--- src/rtl/sar_pkg.sv ---
// Shared types and constants for the successive-approximation sequencer.
package sar_pkg;

    localparam int unsigned NBITS_MIN         = 2;
    localparam int unsigned NBITS_MAX         = 16;
    localparam int unsigned SAMPLE_CYCLES_MIN = 1;
    localparam int unsigned SAMPLE_CYCLES_MAX = 15;

    // Counter width when the sampling window is as long as it can be.
    localparam int unsigned SAMPLE_CNT_W_MAX  = $clog2(SAMPLE_CYCLES_MAX + 1);

    typedef enum logic [2:0] {
        ST_IDLE,
        ST_SAMPLE,
        ST_HOLD,
        ST_CONV,
        ST_DONE
    } sar_state_e;

    // Keeps an out-of-range sampling window inside the supported range.
    function automatic int unsigned clamp_sample_cycles(input int unsigned n);
        if (n < SAMPLE_CYCLES_MIN) return SAMPLE_CYCLES_MIN;
        if (n > SAMPLE_CYCLES_MAX) return SAMPLE_CYCLES_MAX;
        return n;
    endfunction

    function automatic int unsigned sample_cnt_width(input int unsigned n);
        return $clog2(n + 1);
    endfunction

endpackage

--- src/rtl/sar_trial_shift.sv ---
// One-hot bit-trial shift register: load MSB, shift toward LSB, clear.
module sar_trial_shift #(
    parameter int unsigned NBITS = 6
) (
    input  logic             clk,
    input  logic             rst,
    input  logic             load,
    input  logic             shift,
    input  logic             clear,
    output logic [NBITS-1:0] trial,
    output logic [NBITS-1:0] trialb,
    output logic [NBITS-1:0] trial_next_c,
    output logic             last_c
);

    localparam logic [NBITS-1:0] TRIAL_MSB = {1'b1, {(NBITS-1){1'b0}}};

    // Clear wins so an aborted or finished conversion never leaves a bit lit.
    always_comb begin
        trial_next_c = trial;
        if (clear) begin
            trial_next_c = '0;
        end else if (load) begin
            trial_next_c = TRIAL_MSB;
        end else if (shift) begin
            trial_next_c = trial >> 1;
        end
    end

    // The complement is its own register so both strobes switch on the same edge.
    always_ff @(posedge clk or posedge rst) begin
        if (rst) begin
            trial  <= '0;
            trialb <= '1;
        end else begin
            trial  <= trial_next_c;
            trialb <= ~trial_next_c;
        end
    end

    assign last_c = trial[0];

endmodule

--- src/rtl/sar_seq_ctrl.sv ---
// SAR ADC sequencer: sample/hold/bit-trial control and result capture.
module sar_seq_ctrl
    import sar_pkg::*;
#(
    parameter int unsigned NBITS         = 6,
    parameter int unsigned SAMPLE_CYCLES = 1
) (
    input  logic             clk,
    input  logic             rst,
    input  logic             start,
    input  logic             cont,
    input  logic             abort,
    input  logic             comp_out,
    output logic             sample,
    output logic             comp_en,
    output logic             rs,
    output logic [NBITS-1:0] trial,
    output logic [NBITS-1:0] trialb,
    output logic [NBITS-1:0] dac_code,
    output logic [NBITS-1:0] result,
    output logic             valid,
    output logic             busy
);

    localparam int unsigned      SAMPLE_N = clamp_sample_cycles(SAMPLE_CYCLES);
    localparam int unsigned      CNT_W    = sample_cnt_width(SAMPLE_N);
    localparam logic [CNT_W-1:0] CNT_LAST = CNT_W'(SAMPLE_N - 1);

    sar_state_e       state_q;
    sar_state_e       state_d;
    logic [CNT_W-1:0] cnt_q;
    logic [CNT_W-1:0] cnt_d;
    logic [NBITS-1:0] code_q;
    logic [NBITS-1:0] code_d;
    logic [NBITS-1:0] result_d;
    logic [NBITS-1:0] trial_next_c;
    logic             trial_last_c;
    logic             trial_load;
    logic             trial_shift;
    logic             trial_clear;

    sar_trial_shift #(
        .NBITS (NBITS)
    ) u_trial_shift (
        .clk          (clk),
        .rst          (rst),
        .load         (trial_load),
        .shift        (trial_shift),
        .clear        (trial_clear),
        .trial        (trial),
        .trialb       (trialb),
        .trial_next_c (trial_next_c),
        .last_c       (trial_last_c)
    );

    // State register.
    always_ff @(posedge clk or posedge rst) begin
        if (rst) begin
            state_q <= ST_IDLE;
        end else begin
            state_q <= state_d;
        end
    end

    // Next state plus next values of the counter, code and result registers.
    always_comb begin
        state_d  = state_q;
        cnt_d    = '0;
        code_d   = code_q;
        result_d = result;

        unique case (state_q)
            ST_IDLE: begin
                if (start) begin
                    state_d = ST_SAMPLE;
                end
            end
            ST_SAMPLE: begin
                if (cnt_q == CNT_LAST) begin
                    state_d = ST_HOLD;
                end else begin
                    cnt_d = cnt_q + CNT_W'(1);
                end
            end
            ST_HOLD: begin
                state_d = ST_CONV;
                code_d  = '0;
            end
            ST_CONV: begin
                // Decision for the bit under test is taken on the edge closing its cycle.
                if (comp_out) begin
                    code_d = code_q | trial;
                end
                if (trial_last_c) begin
                    state_d  = ST_DONE;
                    result_d = code_d;
                end
            end
            ST_DONE: begin
                state_d = cont ? ST_SAMPLE : ST_IDLE;
            end
            default: begin
                state_d = ST_IDLE;
            end
        endcase

        if (abort) begin
            state_d  = ST_IDLE;
            cnt_d    = '0;
            code_d   = '0;
            result_d = result;
        end
    end

    assign trial_load  = (state_q == ST_HOLD) && (state_d == ST_CONV);
    assign trial_shift = (state_q == ST_CONV) && (state_d == ST_CONV);
    assign trial_clear = (state_d != ST_CONV);

    // Datapath and Moore outputs, registered from the next state.
    always_ff @(posedge clk or posedge rst) begin
        if (rst) begin
            cnt_q    <= '0;
            code_q   <= '0;
            result   <= '0;
            dac_code <= '0;
            sample   <= 1'b0;
            comp_en  <= 1'b0;
            rs       <= 1'b0;
            valid    <= 1'b0;
            busy     <= 1'b0;
        end else begin
            cnt_q    <= cnt_d;
            code_q   <= code_d;
            result   <= result_d;
            dac_code <= code_d | trial_next_c;
            sample   <= (state_d == ST_SAMPLE);
            comp_en  <= (state_d == ST_CONV);
            rs       <= (state_d == ST_HOLD);
            valid    <= (state_d == ST_DONE);
            busy     <= (state_d != ST_IDLE);
        end
    end

endmodule

--- config.mk ---
export PLATFORM = asap7
export DESIGN_NAME = sar_seq_ctrl
export DESIGN_NICKNAME = d
export VERILOG_FILES = /design/src/rtl/sar_pkg.sv /design/src/rtl/sar_trial_shift.sv /design/src/rtl/sar_seq_ctrl.sv
export SDC_FILE = /design/constraint.sdc
export NUM_CORES = 1
export LEC_CHECK = 0
export BUFFER_PORTS_ARGS = -buffer_cell BUFx2_ASAP7_75t_R
export CAP_MARGIN = 30
export CORE_MARGIN = 1
export CORE_UTILIZATION = 55
export CORNER = TC
export DETAILED_ROUTE_END_ITERATION = 6
export PLACE_DENSITY_LB_ADDON = 0.05
export SETUP_SLACK_MARGIN = 20.0
export SLEW_MARGIN = 10
export SYNTH_ARGS = -nofsm -noshare
export SYNTH_HDL_FRONTEND = slang
export SYNTH_HIERARCHICAL = 1
export SYNTH_MINIMUM_KEEP_SIZE = 0
export SYNTH_SLANG_ARGS = --single-unit
--- constraint.sdc ---
# times in ps, capacitances in fF
create_clock -name clk -period 360 [get_ports clk]
set_input_delay 36 -clock clk [delete_from_list [all_inputs] [get_ports clk]]
set_output_delay 36 -clock clk [all_outputs]
set_load 5 [all_outputs]
==> metrics.yaml, run 1 <==
fp.dieArea_um2: 76.5
worst_r2r_startpoint: "u_trial_shift/trial[0]"
drc: 0
num_io_pins: 35
place.gp.congestion: 0.505
finalHoldViolCount: 0
num-nets-final: 240
power_density_mw_per_mm2: 6310
power_uw: 195
clock_skew_ps: 5.78
reg2reg_to: "dac_code[4]"
ys_seq_area_frac: 0.560
vias_per_cell: 5.70
syn_area_um2: 25.0
max-cap-violations: 0
endpoint_kind: "register"
fmax_mhz: 3200
finalCritPeriodShare: 0.868
grt.total_usage: 0.0738
coreArea_um2: 43.4
placementRows: 24
cts_max_path_buffers: 2
antenna_cells: 0
r2r_cells: 7
n_fill_cell: 242
path_clk_slew_ps: 35
drt_wl_total_um: 427
rsz0062_at_grt: "no"
status: "complete, no violations"
maxSlewViolCount: 0
fin_ws_ps: 47.4
start_kind: "register"
cts_root_buf: "BUFx2"
start_util: 0.577
cpPeakStageDelay_ps: 73
holdCritPathClass: "input port to async pin"
leakage_uw: 0.0212
drtPass1Iterations: 3
die_y_um: 8.75
ant_nets: 0
clock_sinks: 37
syn_area_per_cell_um2: 0.155
synth_warnings: 33
cp_max_fo: 10
vdd_drop_max_mv: 1.87
slew_headroom: 0.302
dp_hpwl_um: 326
grt_pass1_wl_um: 706
cts_hold_buf: 0
cts-resized-gates: 0
path_cells: "INVx1 > AO21x1 > OR3x1 > NOR2x1 > INVx2 > AOI211x1 > OR2x2"
clk_latency_ps: 54
postCtsSetupRepairBufs: 0
yosys_register_bits: 37
crit_family: "simple AND/OR/NAND/NOR gates"
detail_route.wl_per_cell_um: 1.51
cts_htree_levels: 2
vias: 1614
grt_max_degree: 26
drive_gt1_frac: 0.349
regArea_um2: 14.0
overflow: 0
dieWidth_um: 8.75
fin_tns_setup_ps: 0
post-route-min-period_ps: 313
cp.required_ps: 398
finish.utilization: 0.713
cts_tree: "built"
multiInputGateArea_um2: 8.62
synth_cell_types: 24
dp_worst_setup_slack_ps: 57.2
io_buffers: 34
tightest_slew_ps: 223
drt_iter0_markers: 12
arrival_ps: 350
cts_made_buffers: 5
synth_cells: 162
timing.critical_path.buf_inv: 2
grt_pass1_vias: 1510
syn2layout_area_growth_pct: 23.5
final-setup-viol-count: 0
slowest_stage: "DFFASRHQNx1"
reg2reg_slack_ps: 47
worstSetupPathType: "register to register"
worst register-to-register path: stages (launching register included):
cell	delay, ps
DFFASRHQNx1	73
INVx1	26
AO21x1	27
OR3x1	48
NOR2x1	38
INVx2	36
AOI211x1	24
OR2x2	25
cells in the mapped netlist:
cell / instances / share of area
BUFx3: 1 / 0.0035
INVx2: 1 / 0.0023
AO21x1: 2 / 0.0070
OA211x2: 1 / 0.0047
AO31x2: 1 / 0.0093
OR5x2: 1 / 0.0052
DFFASRHQNx1: 37 / 0.56
INVx4: 2 / 0.0070
OA21x2: 8 / 0.033
BUFx6f: 1 / 0.0058
NOR2x1: 3 / 0.010
AOI21x1: 7 / 0.033
AO211x2: 5 / 0.047
NAND3x1: 1 / 0.0064
OR3x1: 9 / 0.031
TIEHIx1: 2 / 0.0035
AOI211x1: 5 / 0.035
AND2x2: 6 / 0.021
INVx1: 37 / 0.065
AND3x1: 2 / 0.0070
AND4x1: 1 / 0.0041
NAND2x1: 12 / 0.042
BUFx2: 3 / 0.0087
OR2x2: 14 / 0.049
layout by cell type (no fill, tap or decap), types with 3 or more instances in the layout:
cell type,count
OR2x2,14
OR3x1,9
AND2x2,6
TIEHIx1,37
NAND2x1,12
AO211x2,5
AOI211x1,5
AOI21x1,7
DFFASRHQNx1,37
INVx1,37
OA21x2,8
BUFx2,40
NOR2x1,3
how the worst max path moves through the flow:
stage | startpoint | end | slack [ps] | cells after the start
2_1_floorplan | state_q[0] | dac_code[0] | 60 | 8
3_3_place_gp | u_trial_shift/trial[0] | dac_code[0] | 66 | 7
3_5_place_dp | u_trial_shift/trial[0] | dac_code[0] | 57 | 7
4_1_cts | u_trial_shift/trial[0] | dac_code[4] | 49 | 7
5_1_grt | u_trial_shift/trial[0] | dac_code[4] | 38 | 7
6_report | u_trial_shift/trial[0] | dac_code[4] | 47 | 7
routing by layer:
| layer | wire length (µm) | track usage |
|---|---|---|
| M2 | 154 | 0.158 |
| M3 | 207 | 0.141 |
| M4 | 47 | 0.0327 |
| M5 | 17 | 0.0325 |
| M6 | 0 | 0 |
| M7 | 0 | 0 |
metrics by stage:
step	hold slack (ps)	cells	area, µm²
final	4.47	283	30.9
after CTS	4.47	283	30.9
after global routing	3.49	283	30.9
after floorplan	43.2	197	26.6
after detailed placement	62.8	275	30.1
after global placement	62.4	275	30.1
registers in the layout, summed over array words and instances, names as in the netlist:
name / cells
state_q: 3
busy: 1
code_q: 6
comp_en: 1
result: 6
dac_code: 6
rs: 1
u_trial_shift/trial: 6
sample: 1
u_trial_shift/trialb: 6
report_power, final:
group	switching [µW]	internal, µW	leakage (µW)
Sequential	2.23	83.2	0.00594
Combinational	20.5	9.26	0.0142
Clock	39.9	40.0	0.00102
Total	62.6	132	0.0212
cells by family (layout without fill, tap and decap cells):
kind of cell | after synthesis | count (layout) | share of synthesized area
and+or+nand+nor | 49 | 49 | 0.176
DFF | 37 | 37 | 0.560
AOI/OAI and AO/OA | 29 | 29 | 0.168
buffers and inverters | 45 | 83 | 0.0920
other | 2 | 37 | 0.00349
cell type report:
class | instances | area share
Clock buffer | 8 | 0.0273
Inverter | 40 | 0.0599
Multi-Input combinational cell | 78 | 0.279
Sequential cell | 37 | 0.454
Tap cell | 48 | 0.0453
Tie cell | 37 | 0.0523
Timing Repair Buffer | 35 | 0.0830
Power figures use the tool's default switching activity.
==> run 2: changes to the inputs <==
--- a/config.mk
+++ b/config.mk
@@ -5,12 +5,13 @@
 export SDC_FILE = /design/constraint.sdc
 export NUM_CORES = 1
 export LEC_CHECK = 0
-export BUFFER_PORTS_ARGS = -buffer_cell BUFx2_ASAP7_75t_R
+export BUFFER_PORTS_ARGS = -buffer_cell BUFx4_ASAP7_75t_R
 export CAP_MARGIN = 30
 export CORE_MARGIN = 1
 export CORE_UTILIZATION = 55
 export CORNER = TC
 export DETAILED_ROUTE_END_ITERATION = 6
+export MAX_ROUTING_LAYER = M5
 export PLACE_DENSITY_LB_ADDON = 0.05
 export SETUP_SLACK_MARGIN = 20.0
 export SLEW_MARGIN = 10
==> metrics.yaml, run 2 (synthesized netlist as in run 1, its figures left out) <==
status: "complete, no violations"
start_kind: "register"
n_fill_cell: 225
fin_tns_setup_ps: 0
mostFrequentLayoutCells: "INVx1, DFFASRHQNx1, TIEHIx1, BUFx4, OR2x2"
drt_iter0_markers: 15
cts_tree: "built"
grt_pass1_vias: 1627
io_buffers: 34
max-cap-violations: 0
clock_skew_ps: 5.79
power_uw: 195
tightest_slew_ps: 218
cts_htree_levels: 2
cts_max_path_buffers: 2
dieWidth_um: 8.75
clock_sinks: 37
slowest_stage: "DFFASRHQNx1"
worstSetupPathType: "register to register"
drive_gt1_frac: 0.349
cp_max_fo: 10
reg2reg_to: "dac_code[4]"
leakage_uw: 0.0239
place.gp.congestion: 0.565
endpoint_kind: "register"
die_y_um: 8.75
placementRows: 24
antenna_cells: 0
start_util: 0.577
post-route-min-period_ps: 311
holdCritPathClass: "input port to async pin"
vias_per_cell: 5.66
drt_wl_total_um: 416
finalCritPeriodShare: 0.863
clk_latency_ps: 52
cts_hold_buf: 0
reg2reg_slack_ps: 49
detail_route.wl_per_cell_um: 1.47
num-nets-final: 240
multiInputGateArea_um2: 8.62
regArea_um2: 14.0
cts_made_buffers: 5
final-setup-viol-count: 0
num_io_pins: 35
vias: 1601
grt.total_usage: 0.0959
worst_r2r_startpoint: "u_trial_shift/trial[0]"
dp_hpwl_um: 334
vdd_drop_max_mv: 1.95
overflow: 0
drc: 0
drtPass1Iterations: 3
fmax_mhz: 3220
coreArea_um2: 43.4
grt_max_degree: 26
r2r_cells: 7
fp.dieArea_um2: 76.5
postCtsSetupRepairBufs: 0
cts_root_buf: "BUFx2"
timing.critical_path.buf_inv: 2
crit_family: "simple AND/OR/NAND/NOR gates"
cpPeakStageDelay_ps: 72
path_cells: "INVx1 > AO21x1 > OR3x1 > NOR2x1 > INVx2 > AOI211x1 > OR2x2"
slew_headroom: 0.318
place_area_um2: 31.1
finalHoldViolCount: 0
postLayoutCellArea_um2: 31.9
syn2layout_area_growth_pct: 27.5
maxSlewViolCount: 0
cp.required_ps: 396
power_density_mw_per_mm2: 6120
path_clk_slew_ps: 34
rsz0062_at_grt: "no"
cts-resized-gates: 0
grt_pass1_wl_um: 711
ant_nets: 0
arrival_ps: 347
[run 2: per-layer routing]
metal | global-route usage | wire length (µm) | up-vias
M1 | - | - | 603
M2 | 0.155 | 157 | 877
M3 | 0.154 | 213 | 99
M4 | 0.0241 | 31 | 22
M5 | 0.0258 | 14 | 0
M6 | - | 0 | 0
M7 | - | 0 | -
[run 2: worst max-delay path by stage]
stage | from | to | depth (start not counted)
2_1_floorplan | state_q[0] | dac_code[0] | 8
3_3_place_gp | u_trial_shift/trial[0] | dac_code[0] | 7
3_5_place_dp | u_trial_shift/trial[0] | dac_code[4] | 7
4_1_cts | u_trial_shift/trial[0] | dac_code[4] | 7
5_1_grt | u_trial_shift/trial[0] | dac_code[1] | 7
6_report | u_trial_shift/trial[0] | dac_code[4] | 7
[run 2: worst register-to-register path, stage delays in order (launching register included)]
cell	delay, ps
DFFASRHQNx1	72
INVx1	25
AO21x1	26
OR3x1	47
NOR2x1	38
INVx2	35
AOI211x1	26
OR2x2	26
[run 2: area by class of cell]
cell class,count,area share
flip-flops and latches,37,0.439
multi-input cells,78,0.270
repair buffers,35,0.111
inverters,40,0.0580
tie cells,37,0.0507
well taps,48,0.0439
clock buffers,8,0.0265
[run 2: through the flow]
step / util / worst slack (ps) / hold WS, ps / instances
6_report: 0.736 / 49.1 / 13.1 / 283
2_1_floorplan: - / 60.2 / 43.2 / 197
3_5_place_dp: 0.716 / 59.3 / 63.2 / 275
4_1_cts: 0.736 / 50.8 / 11.9 / 283
5_1_grt: 0.736 / 41.0 / 9.31 / 283
3_3_place_gp: 0.716 / 66.3 / 62.5 / 275
[run 2: power breakdown]
part	internal, µW	leakage, µW	switching, µW
Combinational	11.5	0.0169	20.4
Clock	40.0	0.00102	37.9
Sequential	83.2	0.00594	2.23
==> run 3: changes to the inputs <==
--- a/config.mk
+++ b/config.mk
@@ -12,7 +12,7 @@
 export CORNER = TC
 export DETAILED_ROUTE_END_ITERATION = 6
 export MAX_ROUTING_LAYER = M5
-export PLACE_DENSITY_LB_ADDON = 0.05
+export PLACE_DENSITY = 0.86
 export SETUP_SLACK_MARGIN = 20.0
 export SLEW_MARGIN = 10
 export SYNTH_ARGS = -nofsm -noshare
==> metrics.yaml, run 3 (synthesized netlist as in run 1, its figures left out) <==
num-nets-final: 241
detail_route.wl_per_cell_um: 1.45
drc: 0
grt_max_degree: 26
overflow: 0
clock_sinks: 37
fin_tns_setup_ps: 0
arrival_ps: 343
placedCellCount: 276
place.gp.congestion: 0.554
slew_headroom: 0.331
cts_max_path_buffers: 2
p_sw_uw: 59.9
grt_pass1_wl_um: 693
wl_m4_um: 34
leakage_uw: 0.0236
power_frac_seq: 0.477
n_fill_cell: 230
cp_max_fo: 10
holdCritPathClass: "input port to async pin"
dieWidth_um: 8.75
finalHoldViolCount: 0
die_y_um: 8.75
vdd_drop_max_mv: 1.12
antenna_cells: 0
postLayoutCellArea_um2: 31.7
drt_wl_total_um: 413
start_util: 0.577
vias: 1602
fp.dieArea_um2: 76.5
drive_gt1_frac: 0.352
power_uw: 177
wl_m2_um: 145
finish.utilization: 0.732
slowest_stage: "DFFASRHQNx1"
comb_power_share: 0.188
coreArea_um2: 43.4
clock_skew_ps: 4.74
endpoint_kind: "register"
io_buffers: 34
clk_latency_ps: 52
postCtsSetupRepairBufs: 0
num_io_pins: 35
top_layer_used: "M5"
cts_root_buf: "BUFx2"
post-route-min-period_ps: 308
finalCritPeriodShare: 0.855
cp.required_ps: 396
internal-power_uw: 117
maxSlewViolCount: 0
path_cells: "INVx1 > AO21x1 > OR3x1 > NOR2x1 > INVx2 > AOI211x1 > OR2x2"
drt_iter0_markers: 42
start_kind: "register"
vias_per_cell: 5.64
cts_made_buffers: 5
rsz0062_at_grt: "no"
mostFrequentLayoutCells: "INVx1, DFFASRHQNx1, TIEHIx1, BUFx4, OR2x2"
final-setup-viol-count: 0
cpPeakStageDelay_ps: 71
grt.total_usage: 0.0944
place_area_um2: 31.2
dp_hpwl_um: 328
cts-resized-gates: 0
stdcell_count: 284
path_clk_slew_ps: 31
grt_pass1_vias: 1548
cts_hold_buf: 0
switching_share: 0.338
fmax_mhz: 3250
syn2layout_area_growth_pct: 26.8
worstSetupPathType: "register to register"
pwr-share-clk: 0.335
max-cap-violations: 0
drtPass1Iterations: 3
cts_htree_levels: 2
power_density_mw_per_mm2: 5590
ant_nets: 0
status: "complete, no violations"
routed-wl-m3_um: 215
cts_tree: "built"
placementRows: 24
tightest_slew_ps: 214
-- run 3: cell types whose count changed in the layout (fill, tap and decap cells not counted) --
| cell | delta |
|---|---|
| BUFx10 | -2 |
| BUFx3 | +1 |
| BUFx2 | +2 |
-- run 3: final cells by class --
type	count	area, µm²	area share
multi-input combinational	78	8.62	0.271
timing repair buffer	36	3.65	0.115
inverter	40	1.85	0.0583
tap	48	1.40	0.0441
tie	37	1.62	0.0510
sequential	37	14.0	0.442
clock buffer	8	0.583	0.0184
-- run 3: final timing paths --
kind	startpoint	end	slack, ps	cells past startpoint
min in group clk	abort	sample	16	3
worst min-delay path	rst	u_trial_shift/trial[3]	14	2
worst min register to register	code_q[4]	code_q[4]	61	1
max in group asynchronous	rst	result[0]	281	2
worst max-delay path	u_trial_shift/trial[0]	dac_code[3]	52	7
worst max register to register	u_trial_shift/trial[0]	dac_code[3]	52	7
-- run 3: power groups by stage --
stage / clock (µW) / combinational (µW) / sequential (µW)
floorplan: 0 / 24.7 / 87.7
finish: 59.4 / 33.4 / 84.5
detailed placement: 0 / 33.3 / 87.3
CTS: 59.4 / 33.4 / 84.5
global placement: 0 / 33.0 / 87.3
global route: 63.0 / 35.1 / 84.6
-- run 3: layer usage --
metal | up-vias | track usage
M1 | 605 | -
M2 | 878 | 0.153
M3 | 95 | 0.143
M4 | 24 | 0.0231
M5 | 0 | 0.0376
M6 | 0 | -
M7 | - | -
-- run 3: per-stage QoR --
| stage | setup WS, ps | hold WS, ps |
|---|---|---|
| final | 52.3 | 14.3 |
| after global routing | 39.4 | 13.5 |
| after CTS | 52.7 | 14.5 |
| after detailed placement | 60.8 | 63.7 |
| after global placement | 66.9 | 62.2 |
| after floorplan | 60.2 | 43.2 |
-- run 3: critical path: cells and delay by family (launching register included) --
family	cells	cell delay (ps)
compound gates	2	49
buf+inv	2	59
flops	1	71
simple gates	3	111
